===== src/rtl/ieee_sp_to_flopoco.sv =====
// IEEE-754 single precision to FloPoCo (wE=8, wF=23) converter, two-stage
// valid/ready pipeline with a saturating count of subnormals flushed to zero.
module ieee_sp_to_flopoco #(
    parameter int CNT_W = 16
) (
    input  logic             clk,
    input  logic             rst_n,
    input  logic             in_valid,
    output logic             in_ready,
    input  logic [31:0]      X,
    output logic             out_valid,
    input  logic             out_ready,
    output logic [33:0]      R,
    input  logic             cnt_clr,
    output logic [CNT_W-1:0] flush_cnt
);

    // Handshake: a word moves on a clk edge where valid and ready are both 1.
    // Stage 1 advances whenever stage 2 is empty or is being emptied, which
    // makes in_ready combinational from out_ready and removes bubbles.
    logic        s1_valid;
    logic        s1_sign;
    logic [7:0]  s1_exp;
    logic [22:0] s1_frac;
    logic        s1_exp_zero;
    logic        s1_exp_ones;
    logic        s1_frac_zero;
    logic        s1_frac_msb;

    logic        s2_valid;
    logic [33:0] r_q;

    logic        s1_adv;
    logic [33:0] r_next;
    logic        s1_flush;

    assign s1_adv    = !s2_valid || out_ready;
    assign in_ready  = !s1_valid || s1_adv;
    assign out_valid = s2_valid;
    assign R         = r_q;

    always_ff @(posedge clk) begin
        if (!rst_n) begin
            s1_valid     <= 1'b0;
            s1_sign      <= 1'b0;
            s1_exp       <= 8'd0;
            s1_frac      <= 23'd0;
            s1_exp_zero  <= 1'b0;
            s1_exp_ones  <= 1'b0;
            s1_frac_zero <= 1'b0;
            s1_frac_msb  <= 1'b0;
        end else if (in_ready) begin
            s1_valid <= in_valid;
            if (in_valid) begin
                s1_sign      <= X[31];
                s1_exp       <= X[30:23];
                s1_frac      <= X[22:0];
                s1_exp_zero  <= (X[30:23] == 8'h00);
                s1_exp_ones  <= (X[30:23] == 8'hFF);
                s1_frac_zero <= (X[22:0] == 23'd0);
                s1_frac_msb  <= X[22];
            end
        end
    end

    // Subnormals with the leading fraction bit set fit as exponent 0 with the
    // fraction shifted left once; smaller ones fall below the range and flush.
    always_comb begin
        r_next   = {2'b01, s1_sign, s1_exp, s1_frac};
        s1_flush = 1'b0;
        if (s1_exp_ones) begin
            if (!s1_frac_zero) begin
                r_next = {2'b11, 32'd0};
            end else begin
                r_next = {2'b10, s1_sign, 31'd0};
            end
        end else if (s1_exp_zero) begin
            if (s1_frac_zero) begin
                r_next = {2'b00, s1_sign, 31'd0};
            end else if (s1_frac_msb) begin
                r_next = {2'b01, s1_sign, 8'h00, s1_frac[21:0], 1'b0};
            end else begin
                r_next   = {2'b00, s1_sign, 31'd0};
                s1_flush = 1'b1;
            end
        end
    end

    always_ff @(posedge clk) begin
        if (!rst_n) begin
            s2_valid <= 1'b0;
            r_q      <= 34'd0;
        end else if (s1_adv) begin
            s2_valid <= s1_valid;
            if (s1_valid) begin
                r_q <= r_next;
            end
        end
    end

    // Counted on the single edge a flushed word enters stage 2, so stalls
    // cannot count it twice.
    always_ff @(posedge clk) begin
        if (!rst_n) begin
            flush_cnt <= '0;
        end else if (cnt_clr) begin
            flush_cnt <= '0;
        end else if (s1_adv && s1_valid && s1_flush && (flush_cnt != '1)) begin
            flush_cnt <= flush_cnt + {{(CNT_W-1){1'b0}}, 1'b1};
        end
    end

endmodule

===== config.mk =====
export PLATFORM = ihp-sg13g2
export DESIGN_NAME = ieee_sp_to_flopoco
export DESIGN_NICKNAME = d
export VERILOG_FILES = /design/src/rtl/ieee_sp_to_flopoco.sv
export SDC_FILE = /design/constraint.sdc
export NUM_CORES = 1
export LEC_CHECK = 0
export ABC_AREA = 1
export BUFFER_PORTS_ARGS = -buffer_cell sg13g2_buf_2
export CORE_MARGIN = 20
export CORE_UTILIZATION = 55
export DETAILED_ROUTE_END_ITERATION = 6
export PLACE_DENSITY_LB_ADDON = 0.3
export SLEW_MARGIN = 25
export SYNTH_ARGS = -nofsm -noshare
export SYNTH_HDL_FRONTEND = slang
export SYNTH_SLANG_ARGS = --single-unit

===== constraint.sdc =====
create_clock -name clk -period 1.86 [get_ports clk]
set_input_delay 0.186 -clock clk [delete_from_list [all_inputs] [get_ports clk]]
set_output_delay 0.186 -clock clk [all_outputs]
set_load 0.02 [all_outputs]

===== ihp-sg13g2_excerpts/config.mk =====
# Excerpt of ihp-sg13g2/config.mk
# The design's config.mk overrides what is set with ?=.
export DONT_USE_CELLS += \
sg13g2_lgcp_1 \
sg13g2_sighold \
sg13g2_slgcp_1 \
sg13g2_dfrbp_2
export IO_PLACER_V ?= Metal2
export IO_PLACER_H ?= Metal3
export CORE_MARGIN ?= 17.5
export PLACE_DENSITY ?= 0.65
export MIN_ROUTING_LAYER    ?= Metal2
export MAX_ROUTING_LAYER    ?= Metal5

===== ihp-sg13g2_excerpts/tech.lef =====
# Excerpt of ihp-sg13g2/lef/sg13g2_tech.lef
LAYER Metal2
  TYPE ROUTING ;
  DIRECTION VERTICAL ;
  PITCH 0.48 ;
  WIDTH 0.20 ;
END Metal2
LAYER Metal3
  TYPE ROUTING ;
  DIRECTION HORIZONTAL ;
  PITCH 0.42 ;
  WIDTH 0.20 ;
END Metal3
LAYER Metal4
  TYPE ROUTING ;
  DIRECTION VERTICAL ;
  PITCH 0.48 ;
  WIDTH 0.20 ;
END Metal4
LAYER Metal5
  TYPE ROUTING ;
  DIRECTION HORIZONTAL ;
  PITCH 0.42 ;
  WIDTH 0.20 ;
END Metal5
# Excerpt of ihp-sg13g2/lef/sg13g2_stdcell.lef
SITE CoreSite
  CLASS CORE ;
  SIZE 0.48 BY 3.78 ;
END CoreSite

===== ihp-sg13g2_excerpts/setRC.tcl =====
# Excerpt of ihp-sg13g2/setRC.tcl
# Resistance in kohm and capacitance in pF, per um of wire. Final timing uses extracted values instead.
set_layer_rc -layer Metal2 -resistance 2.53519E-03 -capacitance 1.69121E-04
set_layer_rc -layer Metal3 -resistance 1.54329E-03 -capacitance 1.82832E-04
set_layer_rc -layer Metal4 -resistance 6.31424E-04 -capacitance 1.66454E-04
set_layer_rc -layer Metal5 -resistance 6.84051E-04 -capacitance 8.57431E-05
set_wire_rc -signal -resistance 2.07259E-03 -capacitance 1.73072E-04
set_wire_rc -clock -resistance 2.48603E-03 -capacitance 1.44812E-04

===== ihp-sg13g2_excerpts/cells.lib =====
/* Excerpt of the cell library that the flow read, with its values unchanged. Cells: for some kinds
   of gate, the type with the most instances after synthesis of the first run. It also covers part
   of the worst setup path after layout of the first run. Delay tables are given for some arcs of
   that path. Everything else is left out. */
/* ihp-sg13g2/lib/sg13g2_stdcell_typ_1p20V_25C.lib */
library (sg13g2_stdcell_typ_1p20V_25C) {
  delay_model : table_lookup;
  capacitive_load_unit (1,pf);
  leakage_power_unit : "1pW";
  time_unit : "1ns";
  voltage_unit : "1V";
  nom_temperature : 25;
  nom_voltage : 1.2;
  operating_conditions (sg13g2_stdcell_typ_1p20V_25C) {
    process : 1;
    temperature : 25;
    voltage : 1.2;
  }
  lu_table_template (TIMING_DELAY_7x7ds1) {
    variable_1 : input_net_transition;
    variable_2 : total_output_net_capacitance;
  }
  cell (sg13g2_a21oi_1) {
    area : 9.072;
    cell_leakage_power : 114.477;
    pin (Y) {
      direction : "output";
      function : "!((A1*A2)+B1)";
    }
    pin (A1) {
      direction : "input";
      capacitance : 0.00301392;
    }
    pin (A2) {
      direction : "input";
      capacitance : 0.00304949;
    }
    pin (B1) {
      direction : "input";
      capacitance : 0.00287829;
    }
  }
  cell (sg13g2_buf_1) {
    area : 7.2576;
    pin (X) {
      direction : "output";
      function : "A";
      timing () {
        related_pin : "A";
        timing_sense : positive_unate;
        timing_type : combinational;
        cell_fall (TIMING_DELAY_7x7ds1) {
          index_1 ("0.0186, 0.0966, 0.174, 0.3294, 0.6408, 1.263, 2.5074");
          index_2 ("0.001, 0.0234, 0.039, 0.0648, 0.108, 0.18, 0.3");
          values ( \
            "0.0526983, 0.107891, 0.142774, 0.200168, 0.296146, 0.455843, 0.722237", \
            "0.0854813, 0.142136, 0.177085, 0.234525, 0.330515, 0.491617, 0.756459", \
            "0.105421, 0.163464, 0.198522, 0.256115, 0.352066, 0.511884, 0.778005", \
            "0.132725, 0.194589, 0.229552, 0.287209, 0.383192, 0.54323, 0.809102", \
            "0.16867, 0.237272, 0.27227, 0.32979, 0.425438, 0.585066, 0.851331", \
            "0.212305, 0.292907, 0.329177, 0.387075, 0.482603, 0.641712, 0.908017", \
            "0.262584, 0.362418, 0.402889, 0.463657, 0.559591, 0.719389, 0.985341" \
          );
        }
      }
    }
    pin (A) {
      direction : "input";
      capacitance : 0.00226339;
    }
  }
  cell (sg13g2_dfrbpq_1) {
    area : 48.9888;
    cell_leakage_power : 510.516;
    pin (Q) {
      direction : "output";
      function : "IQ";
    }
    pin (CLK) {
      direction : "input";
      capacitance : 0.00276968;
    }
    pin (D) {
      direction : "input";
      capacitance : 0.00141962;
    }
    pin (RESET_B) {
      direction : "input";
      capacitance : 0.00508666;
    }
    ff (IQ,IQN) {
      clear : "RESET_B'";
      clocked_on : "CLK";
      next_state : "D";
    }
  }
  cell (sg13g2_nand3_1) {
    area : 9.072;
    pin (Y) {
      direction : "output";
      function : "!(A*B*C)";
      timing () {
        related_pin : "B";
        timing_sense : negative_unate;
        timing_type : combinational;
        cell_fall (TIMING_DELAY_7x7ds1) {
          index_1 ("0.0186, 0.0966, 0.174, 0.3294, 0.6408, 1.263, 2.5074");
          index_2 ("0.001, 0.0234, 0.039, 0.0648, 0.108, 0.18, 0.3");
          values ( \
            "0.0533148, 0.188643, 0.281644, 0.435409, 0.692412, 1.12095, 1.83511", \
            "0.0793009, 0.223065, 0.316535, 0.470481, 0.727995, 1.15692, 1.87092", \
            "0.0964369, 0.254611, 0.349713, 0.504202, 0.761771, 1.19054, 1.9057", \
            "0.119542, 0.308527, 0.411013, 0.569884, 0.82877, 1.25777, 1.97299", \
            "0.151558, 0.395689, 0.514605, 0.689952, 0.960926, 1.39386, 2.10871", \
            "0.19783, 0.52577, 0.675432, 0.886294, 1.19177, 1.65365, 2.38264", \
            "0.268195, 0.709684, 0.911292, 1.18024, 1.55747, 2.09096, 2.88425" \
          );
        }
      }
    }
    pin (A) {
      direction : "input";
      capacitance : 0.00287977;
    }
    pin (B) {
      direction : "input";
      capacitance : 0.00300949;
    }
    pin (C) {
      direction : "input";
      capacitance : 0.00297917;
    }
  }
  cell (sg13g2_nor3_2) {
    area : 16.3296;
    pin (Y) {
      direction : "output";
      function : "!(A+B+C)";
      timing () {
        related_pin : "B";
        timing_sense : negative_unate;
        timing_type : combinational;
        cell_rise (TIMING_DELAY_7x7ds1) {
          index_1 ("0.0186, 0.0966, 0.174, 0.3294, 0.6408, 1.263, 2.5074");
          index_2 ("0.001, 0.0468, 0.078, 0.1296, 0.216, 0.36, 0.6");
          values ( \
            "0.0646975, 0.269395, 0.406645, 0.633352, 1.01275, 1.64505, 2.69874", \
            "0.0892436, 0.298488, 0.43628, 0.663492, 1.04352, 1.67575, 2.72967", \
            "0.103805, 0.324675, 0.46273, 0.689967, 1.07028, 1.70316, 2.75697", \
            "0.121817, 0.374676, 0.516109, 0.744561, 1.12484, 1.75806, 2.81241", \
            "0.144463, 0.459076, 0.61494, 0.853322, 1.23753, 1.87139, 2.92623", \
            "0.178861, 0.584793, 0.771326, 1.04058, 1.44919, 2.09473, 3.1501", \
            "0.233236, 0.762208, 1.00207, 1.33103, 1.8054, 2.50736, 3.5984" \
          );
        }
      }
    }
    pin (A) {
      direction : "input";
      capacitance : 0.00575969;
    }
    pin (B) {
      direction : "input";
      capacitance : 0.0057518;
    }
    pin (C) {
      direction : "input";
      capacitance : 0.00557185;
    }
  }
  cell (sg13g2_o21ai_1) {
    area : 9.072;
    cell_leakage_power : 126.64;
    pin (Y) {
      direction : "output";
      function : "!((A1+A2)*B1)";
    }
    pin (A1) {
      direction : "input";
      capacitance : 0.00337155;
    }
    pin (A2) {
      direction : "input";
      capacitance : 0.0033406;
    }
    pin (B1) {
      direction : "input";
      capacitance : 0.00320963;
    }
  }
}

; The excerpt's cells in the synthesized netlist of the first run
[synth_cell_usage]
columns = cell_type, count, total_area_um2
row1 = dfrbpq_1, 87, 4262.0
row2 = a21oi_1, 64, 580.6
row3 = o21ai_1, 57, 517.1
row4 = buf_1, 27, 196.0
row5 = nand3_1, 15, 136.1
row6 = nor3_2, 3, 49.0
row7 = other types (19), 198, 1672.8
row8 = all cells, 451, 7413.6

; Worst setup path after layout of the first run, arc by arc
; Loads are pin plus wire capacitance. Wire resistance can move a delay away from a plain table lookup.
[layout_launch]
path_type = reg2reg
launch_clk_at_ns = 0.3288
[layout_path_arcs]
columns = cell_type, pins, edges, wire_delay_in_ns, input_slew_ns, load_cap_pF, arc_delay_ns, t_out_ns
row1 = dfrbpq_1, CLK to Q, rise to rise, 0.0000, 0.0337, 0.0268, 0.2383, 0.5671
row2 = nand2_2, B to Y, rise to fall, 0.0001, 0.1145, 0.0173, 0.1020, 0.6692
row3 = nor3_2, C to Y, fall to rise, 0.0002, 0.0760, 0.0148, 0.1271, 0.7965
row4 = nand4_1, B to Y, rise to fall, 0.0001, 0.1292, 0.0140, 0.2141, 1.0108
row5 = nor3_2, B to Y, fall to rise, 0.0002, 0.1879, 0.0174, 0.1852, 1.1962
row6 = nand3_1, B to Y, rise to fall, 0.0001, 0.1522, 0.0104, 0.1563, 1.3526
row7 = nor3_2, C to Y, fall to rise, 0.0001, 0.1178, 0.0122, 0.1267, 1.4794
row8 = nand3_1, C to Y, rise to fall, 0.0002, 0.1202, 0.0047, 0.1119, 1.5915
row9 = buf_4, A to X, fall to fall, 0.0000, 0.0681, 0.0304, 0.1066, 1.6981
row10 = buf_1, A to X, fall to fall, 0.0003, 0.0379, 0.0089, 0.0804, 1.7788
row11 = buf_1, A to X, fall to fall, 0.0000, 0.0369, 0.0141, 0.0926, 1.8715
row12 = nand3_1, A to Y, fall to rise, 0.0002, 0.0522, 0.0059, 0.0517, 1.9234
row13 = a21oi_1, A2 to Y, rise to fall, 0.0001, 0.0598, 0.0034, 0.0694, 1.9928
[layout_path_end]
arrival_time_ns = 1.9928
required_ns = 2.0652
slack_ns = 0.0724

==> impl_metrics.ini, run 1 <==
[clock_network]
worst_setup_hold_path_clk_slew_ps = 30
cts-resized-gates = 0
tritoncts_num_sinks = 87
cts_max_path_buffers = 2
htree_num_levels = 4
clock_tree.root_cell = buf_4
tritoncts.num_buffers = 17
clock_latency_ps = 330
cts_hold_repair.buffers = 0
cts_tree = done

[global_routing]
global_route_wire_length_before_repair_um = 23600
grt_pass1_vias = 3823
gr-total-overflow = 0
grt_start_max_net_pins = 17
globalRouteTotalUtil = 0.08570
number_of_antenna_violations_at_the_first_check_in_global_routing = 0

[synth]
synth_seq_cells = 87
synth.cell_area_mm2 = 0.007414
ys.warnings.count = 1
synth_sequential_area_ratio = 0.5749
dominantRegCellSynth = dfrbpq_1
syn-mean-instance-area_um2 = 16.44
share_of_yosys_cell_area_claimed_by_the_top_area_cell_type = 0.5749
netlist_top_cells_area = dfrbpq_1, a21oi_1, o21ai_1, nor2_1, a221oi_1
ys_types = 25
synthCells = 451
dominant_cell_type_by_area_after_synthesis = dfrbpq_1

[status]
run_status = finished with violations
failing_checks = max-fanout violations

[critical_path]
setup.worst_path.end_class = flop
timing.reg2reg.setup_slack_ps = 70
critPathArrivalTime_ps = 1990
worstPathCellList = nand2_2, nor3_2, nand4_1, nor3_2, nand3_1, nor3_2, nand3_1, buf_4, buf_1, buf_1, nand3_1, a21oi_1
cp_top_family = simple AND/OR/NAND/NOR gates
crit_path_start_kind = flop
worst_path_max_delay_cell = dfrbpq_1
cp_max_fo = 7
critPathBufInv = 3
crit_path_max_incr_delay_ps = 240
worst-endpoint-required_ps = 2070
crit_type = reg2reg

[finish]
layout.cells.most_common_list = buf_2, dfrbpq_1, tiehi
drive_gt1_frac = 0.1716
diodes = 0
area_taken_by_multi_input_logic_gates_mm2 = 0.002600
finish.net_count = 700
commonest_non_fill_non_tap_cell_in_the_layout = buf_2
final-seq-area_mm2 = 0.004262
final.fill_count = 640
area_growth_syn_to_layout_pct = 26.51

[route]
drcViolationCount = 0
drt-wirelength-per-cell_um = 22.39
drt_wl_total_um = 15000
via_per_inst = 5.469
drtPass1Iterations = 4
drt_iter0_drc = 181
vias = 3664
route.antenna.remaining_nets = 0

[timing]
drv_fanout = 1
final_worst_clock_skew_ps = 4.534
slew_headroom = 0.8448
slew_at_the_pin_closest_to_its_max_slew_limit_ps = 389.3
timing.setup.tns_ps = 0
max_freq_mhz = 559.4
final_slew_violations = 0
setup_viol = 0
portion_of_the_clock_cycle_consumed_by_the_worst_path_in_the_final_layout = 0.9611
post-route-min-period_ps = 1788
hold_viol_final = 0

[pwr]
power.total_mw = 4.087
irDropWorstVdd_mv = 5.607
pwr-share-comb = 0.067
relative_contribution_of_sequential_cells_to_total_power = 0.656
pwr_density_cell_mw_per_mm2 = 435.7
intPower_mw = 3.403
power.leakage_nw = 277.6
switching_power_share_of_the_total = 0.1673
power_switching_mw = 0.6836
clockPowerShare = 0.277

[run]
maxCapViolCount = 0

[placement]
gp_routability_congestion = 0.5320
numPortBuffers = 88
dpl.hpwl_um = 11690

[floorplanning]
pin_count = 89
horizontal_die_dimension_um = 156.1
rows = 30
tapcell.inserted = 0
die_footprint_mm2 = 0.02437
core_area_mm2 = 0.01312
initial_core_util = 0.5651
die_height_um = 156.1

[worst_hold_path]
hold_path.class = in2reg
## routing by layer
layer	vias up	track usage	wire length, um
Metal4	0	0	428
Metal5	-	0	0
Metal3	66	0.1268	6236
Metal1	1956	-	-
Metal2	1642	0.2284	8333
## worst reg2reg max path, delay by kind of cell (launching register included)
kind            cells  stage delay, ps
flops               1             240
simple gates        8            1080
buf+inv             3             280
compound gates      1              70
## what timing repair did
item	4_1_cts	5_1_grt
hold endpoints to repair	0	0
setup buffers	2	4
endpoints found under the setup margin	3	13
pin swaps	1	3
## area by class of cell
type / count / area share
sequential: 87 / 0.4544
multi-input combinational: 281 / 0.2772
timing repair buffer: 136 / 0.1232
tie: 87 / 0.06732
clock buffer: 17 / 0.04179
inverter: 53 / 0.03076
clock inverter: 9 / 0.005223
## cell usage after synthesis (3+ instances only)
| master | count |
|---|---|
| nor3_2 | 3 |
| nand2_1 | 32 |
| nand2_2 | 3 |
| dfrbpq_1 | 87 |
| xnor2_1 | 4 |
| nor2_1 | 48 |
| buf_1 | 27 |
| nor3_1 | 13 |
| a221oi_1 | 21 |
| o21ai_1 | 57 |
| inv_1 | 53 |
| nor2b_1 | 3 |
| a21oi_1 | 64 |
| nor4_1 | 8 |
| nand3_1 | 15 |
## path summary, 6_finish.rpt
check                from             to  depth (start not counted)
max          flush_cnt[1]  flush_cnt[11]                         12
min               cnt_clr   flush_cnt[4]                          4
max reg2reg  flush_cnt[1]  flush_cnt[11]                         12
min reg2reg     s1_exp[7]      s1_exp[7]                          2
## state kept, by name, summed over array words and instances (netlist names)
signal / count
R: 34
s1_frac: 23
flush_cnt: 16
s1_exp: 8
out_valid: 1
s1_exp_ones: 1
s1_exp_zero: 1
s1_frac_zero: 1
s1_sign: 1
s1_valid: 1
## power groups by stage
stage	Sequential [mW]	Combinational (mW)	Clock [mW]
after floorplan	2.72	0.130	0
after global placement	2.70	0.265	0
after detailed placement	2.70	0.271	0
after CTS	2.68	0.273	1.15
after global routing	2.68	0.309	1.23
final	2.68	0.274	1.13
## per-stage QoR
| stage | setup slack (ps) | util | hold slack, ps | instance area, um2 | std cells |
|---|---|---|---|---|---|
| after floorplan | 336.4 | - | 266.7 | 8038 | 537 |
| after global placement | 86.62 | 0.6775 | 277.1 | 8887 | 638 |
| after detailed placement | 5.862 | 0.6775 | 280.5 | 8887 | 638 |
| after CTS | 133.6 | 0.7127 | 43.88 | 9350 | 666 |
| after global routing | -81.04 | 0.7149 | 22.03 | 9379 | 670 |
| final | 72.38 | 0.7149 | 56.25 | 9379 | 670 |
## logic make-up (layout without fill, tap and decap cells)
| group | after synthesis | in the layout | share of synthesized area |
|---|---|---|---|
| AND/OR/NAND/NOR | 133 | 133 | 0.1503 |
| XOR/XNOR | 4 | 4 | 0.007832 |
| other | 1 | 87 | 0.0009790 |
| buffers and inverters | 82 | 215 | 0.07342 |
| flip-flops | 87 | 87 | 0.5749 |
| AO/OA/AOI/OAI | 144 | 144 | 0.1926 |
Note: power is estimated with default switching activity, not from simulation.
==> run 2, diff against run 1 <==
--- a/config.mk
+++ b/config.mk
@@ -10,7 +10,7 @@
 export CORE_MARGIN = 20
 export CORE_UTILIZATION = 55
 export DETAILED_ROUTE_END_ITERATION = 6
-export PLACE_DENSITY_LB_ADDON = 0.3
+export PLACE_DENSITY = 0.93
 export SLEW_MARGIN = 25
 export SYNTH_ARGS = -nofsm -noshare
 export SYNTH_HDL_FRONTEND = slang
==> impl_metrics.ini, run 2 (synthesis gave the netlist of run 1 again) <==
[global_routing]
gr-total-overflow = 0
globalRouteTotalUtil = 0.09017
number_of_antenna_violations_at_the_first_check_in_global_routing = 0
grt_pass1_vias = 3728
global_route_wire_length_before_repair_um = 24670
grt_start_max_net_pins = 17

[clock_network]
htree_num_levels = 4
cts_tree = done
tritoncts.num_buffers = 17
worst_setup_hold_path_clk_slew_ps = 30
cts_max_path_buffers = 2
tritoncts_num_sinks = 87
clock_tree.root_cell = buf_4
clock_latency_ps = 340

[route]
drt_iter0_drc = 307
via_per_inst = 5.726
vias = 3865
route.antenna.remaining_nets = 0
drcViolationCount = 0
drtPass1Iterations = 4
drt_wl_total_um = 16210
drt-wirelength-per-cell_um = 24.02

[timing]
slew_headroom = 0.8650
setup_viol = 0
post-route-min-period_ps = 1840
hold_viol_final = 0
max_freq_mhz = 543.4
drv_fanout = 1
portion_of_the_clock_cycle_consumed_by_the_worst_path_in_the_final_layout = 0.9894
final_worst_clock_skew_ps = 3.262
final_slew_violations = 0
slew_at_the_pin_closest_to_its_max_slew_limit_ps = 338.5

[pwr]
power.leakage_nw = 290.5
irDropWorstVdd_mv = 4.644
pwr_density_cell_mw_per_mm2 = 435.9
power.total_mw = 4.109

[critical_path]
crit_type = reg2reg
worst-endpoint-required_ps = 2070
setup.worst_path.end_class = flop
critPathArrivalTime_ps = 2050
cp_max_fo = 5
crit_path_start_kind = flop

[status]
run_status = finished with violations
failing_checks = max-fanout violations

[placement]
dpl.hpwl_um = 12330
numPortBuffers = 88
gp_routability_congestion = 0.5205
placedCellCount = 637

[run]
maxCapViolCount = 0

[finish]
commonest_non_fill_non_tap_cell_in_the_layout = buf_2
diodes = 0
drive_gt1_frac = 0.1807
layout.cells.most_common_list = buf_2, tiehi, dfrbpq_1
largest_reg_flops = 34
final_core_util = 0.7187
final_std_cells_w_o_fill = 675
area_growth_syn_to_layout_pct = 27.17
finish.net_count = 705

[floorplanning]
die_footprint_mm2 = 0.02437
pin_count = 89
core_area_mm2 = 0.01312
tapcell.inserted = 0
rows = 30
die_height_um = 156.1
horizontal_die_dimension_um = 156.1
initial_core_util = 0.5651

[worst_hold_path]
hold_path.class = in2reg
run 2: cell types whose count changed in the layout (fill, tap and decap cells not counted), sizes merged:
cell and delta:
buf +5
run 2: layer usage:
layer	share of wire	track usage	wire [um]	vias up
Metal3	0.39	0.1226	6369	162
Metal2	0.55	0.2528	8907	1733
Metal1	-	-	-	1967
Metal5	0.00074	0	12	-
Metal4	0.057	0.001714	921	3
run 2: critical path: stages (launching register included):
cell      delay (ps)
dfrbpq_2         210
nand2_2           80
nor3_2           150
nand4_1          130
buf_2            110
nor3_2           120
nand3_1          220
nor3_2           170
nand3_1          180
buf_2            150
buf_2             90
nand3_1           50
a21oi_1           70
run 2: report_power, final:
group,switching [mW],internal (mW)
registers,0.0373,2.64
clock network,0.487,0.663
logic,0.181,0.0981
run 2: path summary, 6_finish.rpt:
path	start	endpoint	slack (ps)	depth (start not counted)
hold / removal	X[14]	s1_frac[14]	60	3
hold reg to reg	s1_exp[6]	s1_exp[6]	290	2
setup reg to reg	flush_cnt[1]	flush_cnt[12]	20	12
setup / recovery	flush_cnt[1]	flush_cnt[12]	20	12
run 2: layout make-up:
cell class	count	area [um2]
Sequential cell	87	4266
Fill cell	578	3690
Multi-Input combinational cell	281	2600
Timing Repair Buffer	141	1201
Tie cell	87	631.4
Clock buffer	17	391.9
Inverter	53	288.5
Clock inverter	9	48.99
run 2: repair_timing:
action | 4_1_cts | 5_1_grt
gates resized for setup | 0 | 5
hold endpoints to repair | 0 | 0
setup buffers | 0 | 12
hold buffers | 0 | 0
setup endpoints to repair | 0 | 14
run 2: per-stage QoR:
step | hold WS [ps] | area [um2] | setup TNS [ps] | setup slack (ps)
after floorplan | 266.7 | 8038 | 0 | 336.4
after global routing | 33.29 | 9428 | -450.1 | -54.33
after global placement | 281.2 | 8883 | 0 | 239.7
after CTS | 44.20 | 9324 | 0 | 5.153
after detailed placement | 282.7 | 8883 | 0 | 97.02
final | 63.24 | 9428 | 0 | 19.66
==> run 3, diff against run 2 <==
==> constraint.sdc (replaced) <==
create_clock -name clk -period 2.1 [get_ports clk]
set_input_delay 0.21 -clock clk [delete_from_list [all_inputs] [get_ports clk]]
set_output_delay 0.21 -clock clk [all_outputs]
set_load 0.02 [all_outputs]
==> impl_metrics.ini, run 3 (synthesis gave the netlist of run 1 again) <==
[status]
run_status = finished with violations
failing_checks = max-fanout violations

[finish]
drive_gt1_frac = 0.1742
diodes = 0
finish.net_count = 696
largest_reg_flops = 34
commonest_non_fill_non_tap_cell_in_the_layout = buf_2
final-seq-area_mm2 = 0.004262
area_growth_syn_to_layout_pct = 26.14
layout.cells.most_common_list = buf_2, dfrbpq_1, tiehi
area_taken_by_multi_input_logic_gates_mm2 = 0.002600
final.fill_count = 583

[floorplanning]
rows = 30
pin_count = 89
initial_core_util = 0.5651
die_footprint_mm2 = 0.02437
horizontal_die_dimension_um = 156.1
core_area_mm2 = 0.01312
tapcell.inserted = 0
die_height_um = 156.1

[run]
maxCapViolCount = 0

[timing]
final_slew_violations = 0
postLayoutSetupSlackWorst_ps = 304.9
post-route-min-period_ps = 1795
setup_repair_after_global_routing_missed_its_margin = no
slew_headroom = 0.8795
portion_of_the_clock_cycle_consumed_by_the_worst_path_in_the_final_layout = 0.8548
slew_at_the_pin_closest_to_its_max_slew_limit_ps = 302.1
drv_fanout = 1
timing.setup.tns_ps = 0
setup_viol = 0
hold_viol_final = 0
final_worst_clock_skew_ps = 5.626
max_freq_mhz = 557.1

[placement]
gp_routability_congestion = 0.5207
dpl.hpwl_um = 12140
preCtsSetupSlack_ps = 208.1
numPortBuffers = 88

[pwr]
pwr_density_cell_mw_per_mm2 = 387.3
clockPowerShare = 0.277
power_switching_mw = 0.6081
relative_contribution_of_sequential_cells_to_total_power = 0.655
irDropWorstVdd_mv = 5.028
power.leakage_nw = 290.7
power.total_mw = 3.622
intPower_mw = 3.014
switching_power_share_of_the_total = 0.1679
pwr-share-comb = 0.067

[global_routing]
gr-total-overflow = 0
global_route_wire_length_before_repair_um = 23830
grt_pass1_vias = 3652
globalRouteTotalUtil = 0.08645
grt_start_max_net_pins = 17
number_of_antenna_violations_at_the_first_check_in_global_routing = 0

[route]
drtPass1Iterations = 4
vias = 3734
drcViolationCount = 0
drt-wirelength-per-cell_um = 22.94
drt_wl_total_um = 15280
via_per_inst = 5.607
drt_iter0_drc = 228
route.antenna.remaining_nets = 0

[clock_network]
htree_num_levels = 4
cts_max_path_buffers = 2
worst_setup_hold_path_clk_slew_ps = 30
tritoncts.num_buffers = 17
cts_hold_repair.buffers = 0
cts_tree = done
cts.repair_timing.setup_buffer_count = 0
tritoncts_num_sinks = 87
clock_latency_ps = 330
cts-resized-gates = 0
clock_tree.root_cell = buf_4

[critical_path]
critPathArrivalTime_ps = 2010
crit_path_start_kind = flop
crit_type = reg2reg
cp_max_fo = 7
worst-endpoint-required_ps = 2320
setup.worst_path.end_class = flop
timing.reg2reg.setup_slack_ps = 300
worst-r2r-cell-count = 12

[worst_hold_path]
timing.hold.worst_path_depth = 4
hold_path.class = in2reg
==> run 3: critical path, cell delays in order, from the launching register on <==
cell      delay [ps]
dfrbpq_1         230
nand2_2          100
nor3_2           130
nand4_1          170
nor3_2           150
nand3_1          180
nor3_2           140
nand3_1          130
buf_4            110
buf_2            120
nand2_1           60
nand2_1           80
and2_1           100
==> run 3: area by class of cell <==
| type | count | share of cell area |
|---|---|---|
| sequential | 87 | 0.4558 |
| clock buffer | 17 | 0.04191 |
| tie | 87 | 0.06752 |
| clock inverter | 9 | 0.005239 |
| multi-input combinational | 281 | 0.2780 |
| timing repair buffer | 132 | 0.1207 |
| inverter | 53 | 0.03085 |
==> run 3: metrics by stage <==
step / cells / instance area [um2] / util / hold WS [ps]
after global placement: 637 / 8881 / 0.6770 / 279.2
after detailed placement: 637 / 8881 / 0.6770 / 286.1
final: 666 / 9351 / 0.7129 / 80.31
after global routing: 666 / 9351 / 0.7129 / 61.13
after CTS: 663 / 9322 / 0.7107 / 68.53
after floorplan: 537 / 8038 / - / 266.7
==> run 3: worst paths after layout <==
path | start | to
max | flush_cnt[0] | flush_cnt[5]
min | cnt_clr | flush_cnt[4]
max reg2reg | flush_cnt[0] | flush_cnt[5]
min reg2reg | s1_exp[4] | s1_exp[4]
==> run 3: power groups by stage <==
stage                     logic (mW)  clock network, mW  registers (mW)
final                          0.244               1.00            2.37
after detailed placement       0.239                  0            2.40
after global placement         0.232                  0            2.39
after floorplan                0.115                  0            2.41
after CTS                      0.241               1.02            2.37
after global routing           0.274               1.09            2.38
==> run 3: metal layers <==
| metal | vias to the layer above | track usage | routed length [um] |
|---|---|---|---|
| Metal1 | 1947 | - | - |
| Metal2 | 1625 | 0.2370 | 8400 |
| Metal3 | 162 | 0.1220 | 6140 |
| Metal5 | - | 0 | 0 |
| Metal4 | 0 | 0.001143 | 736 |
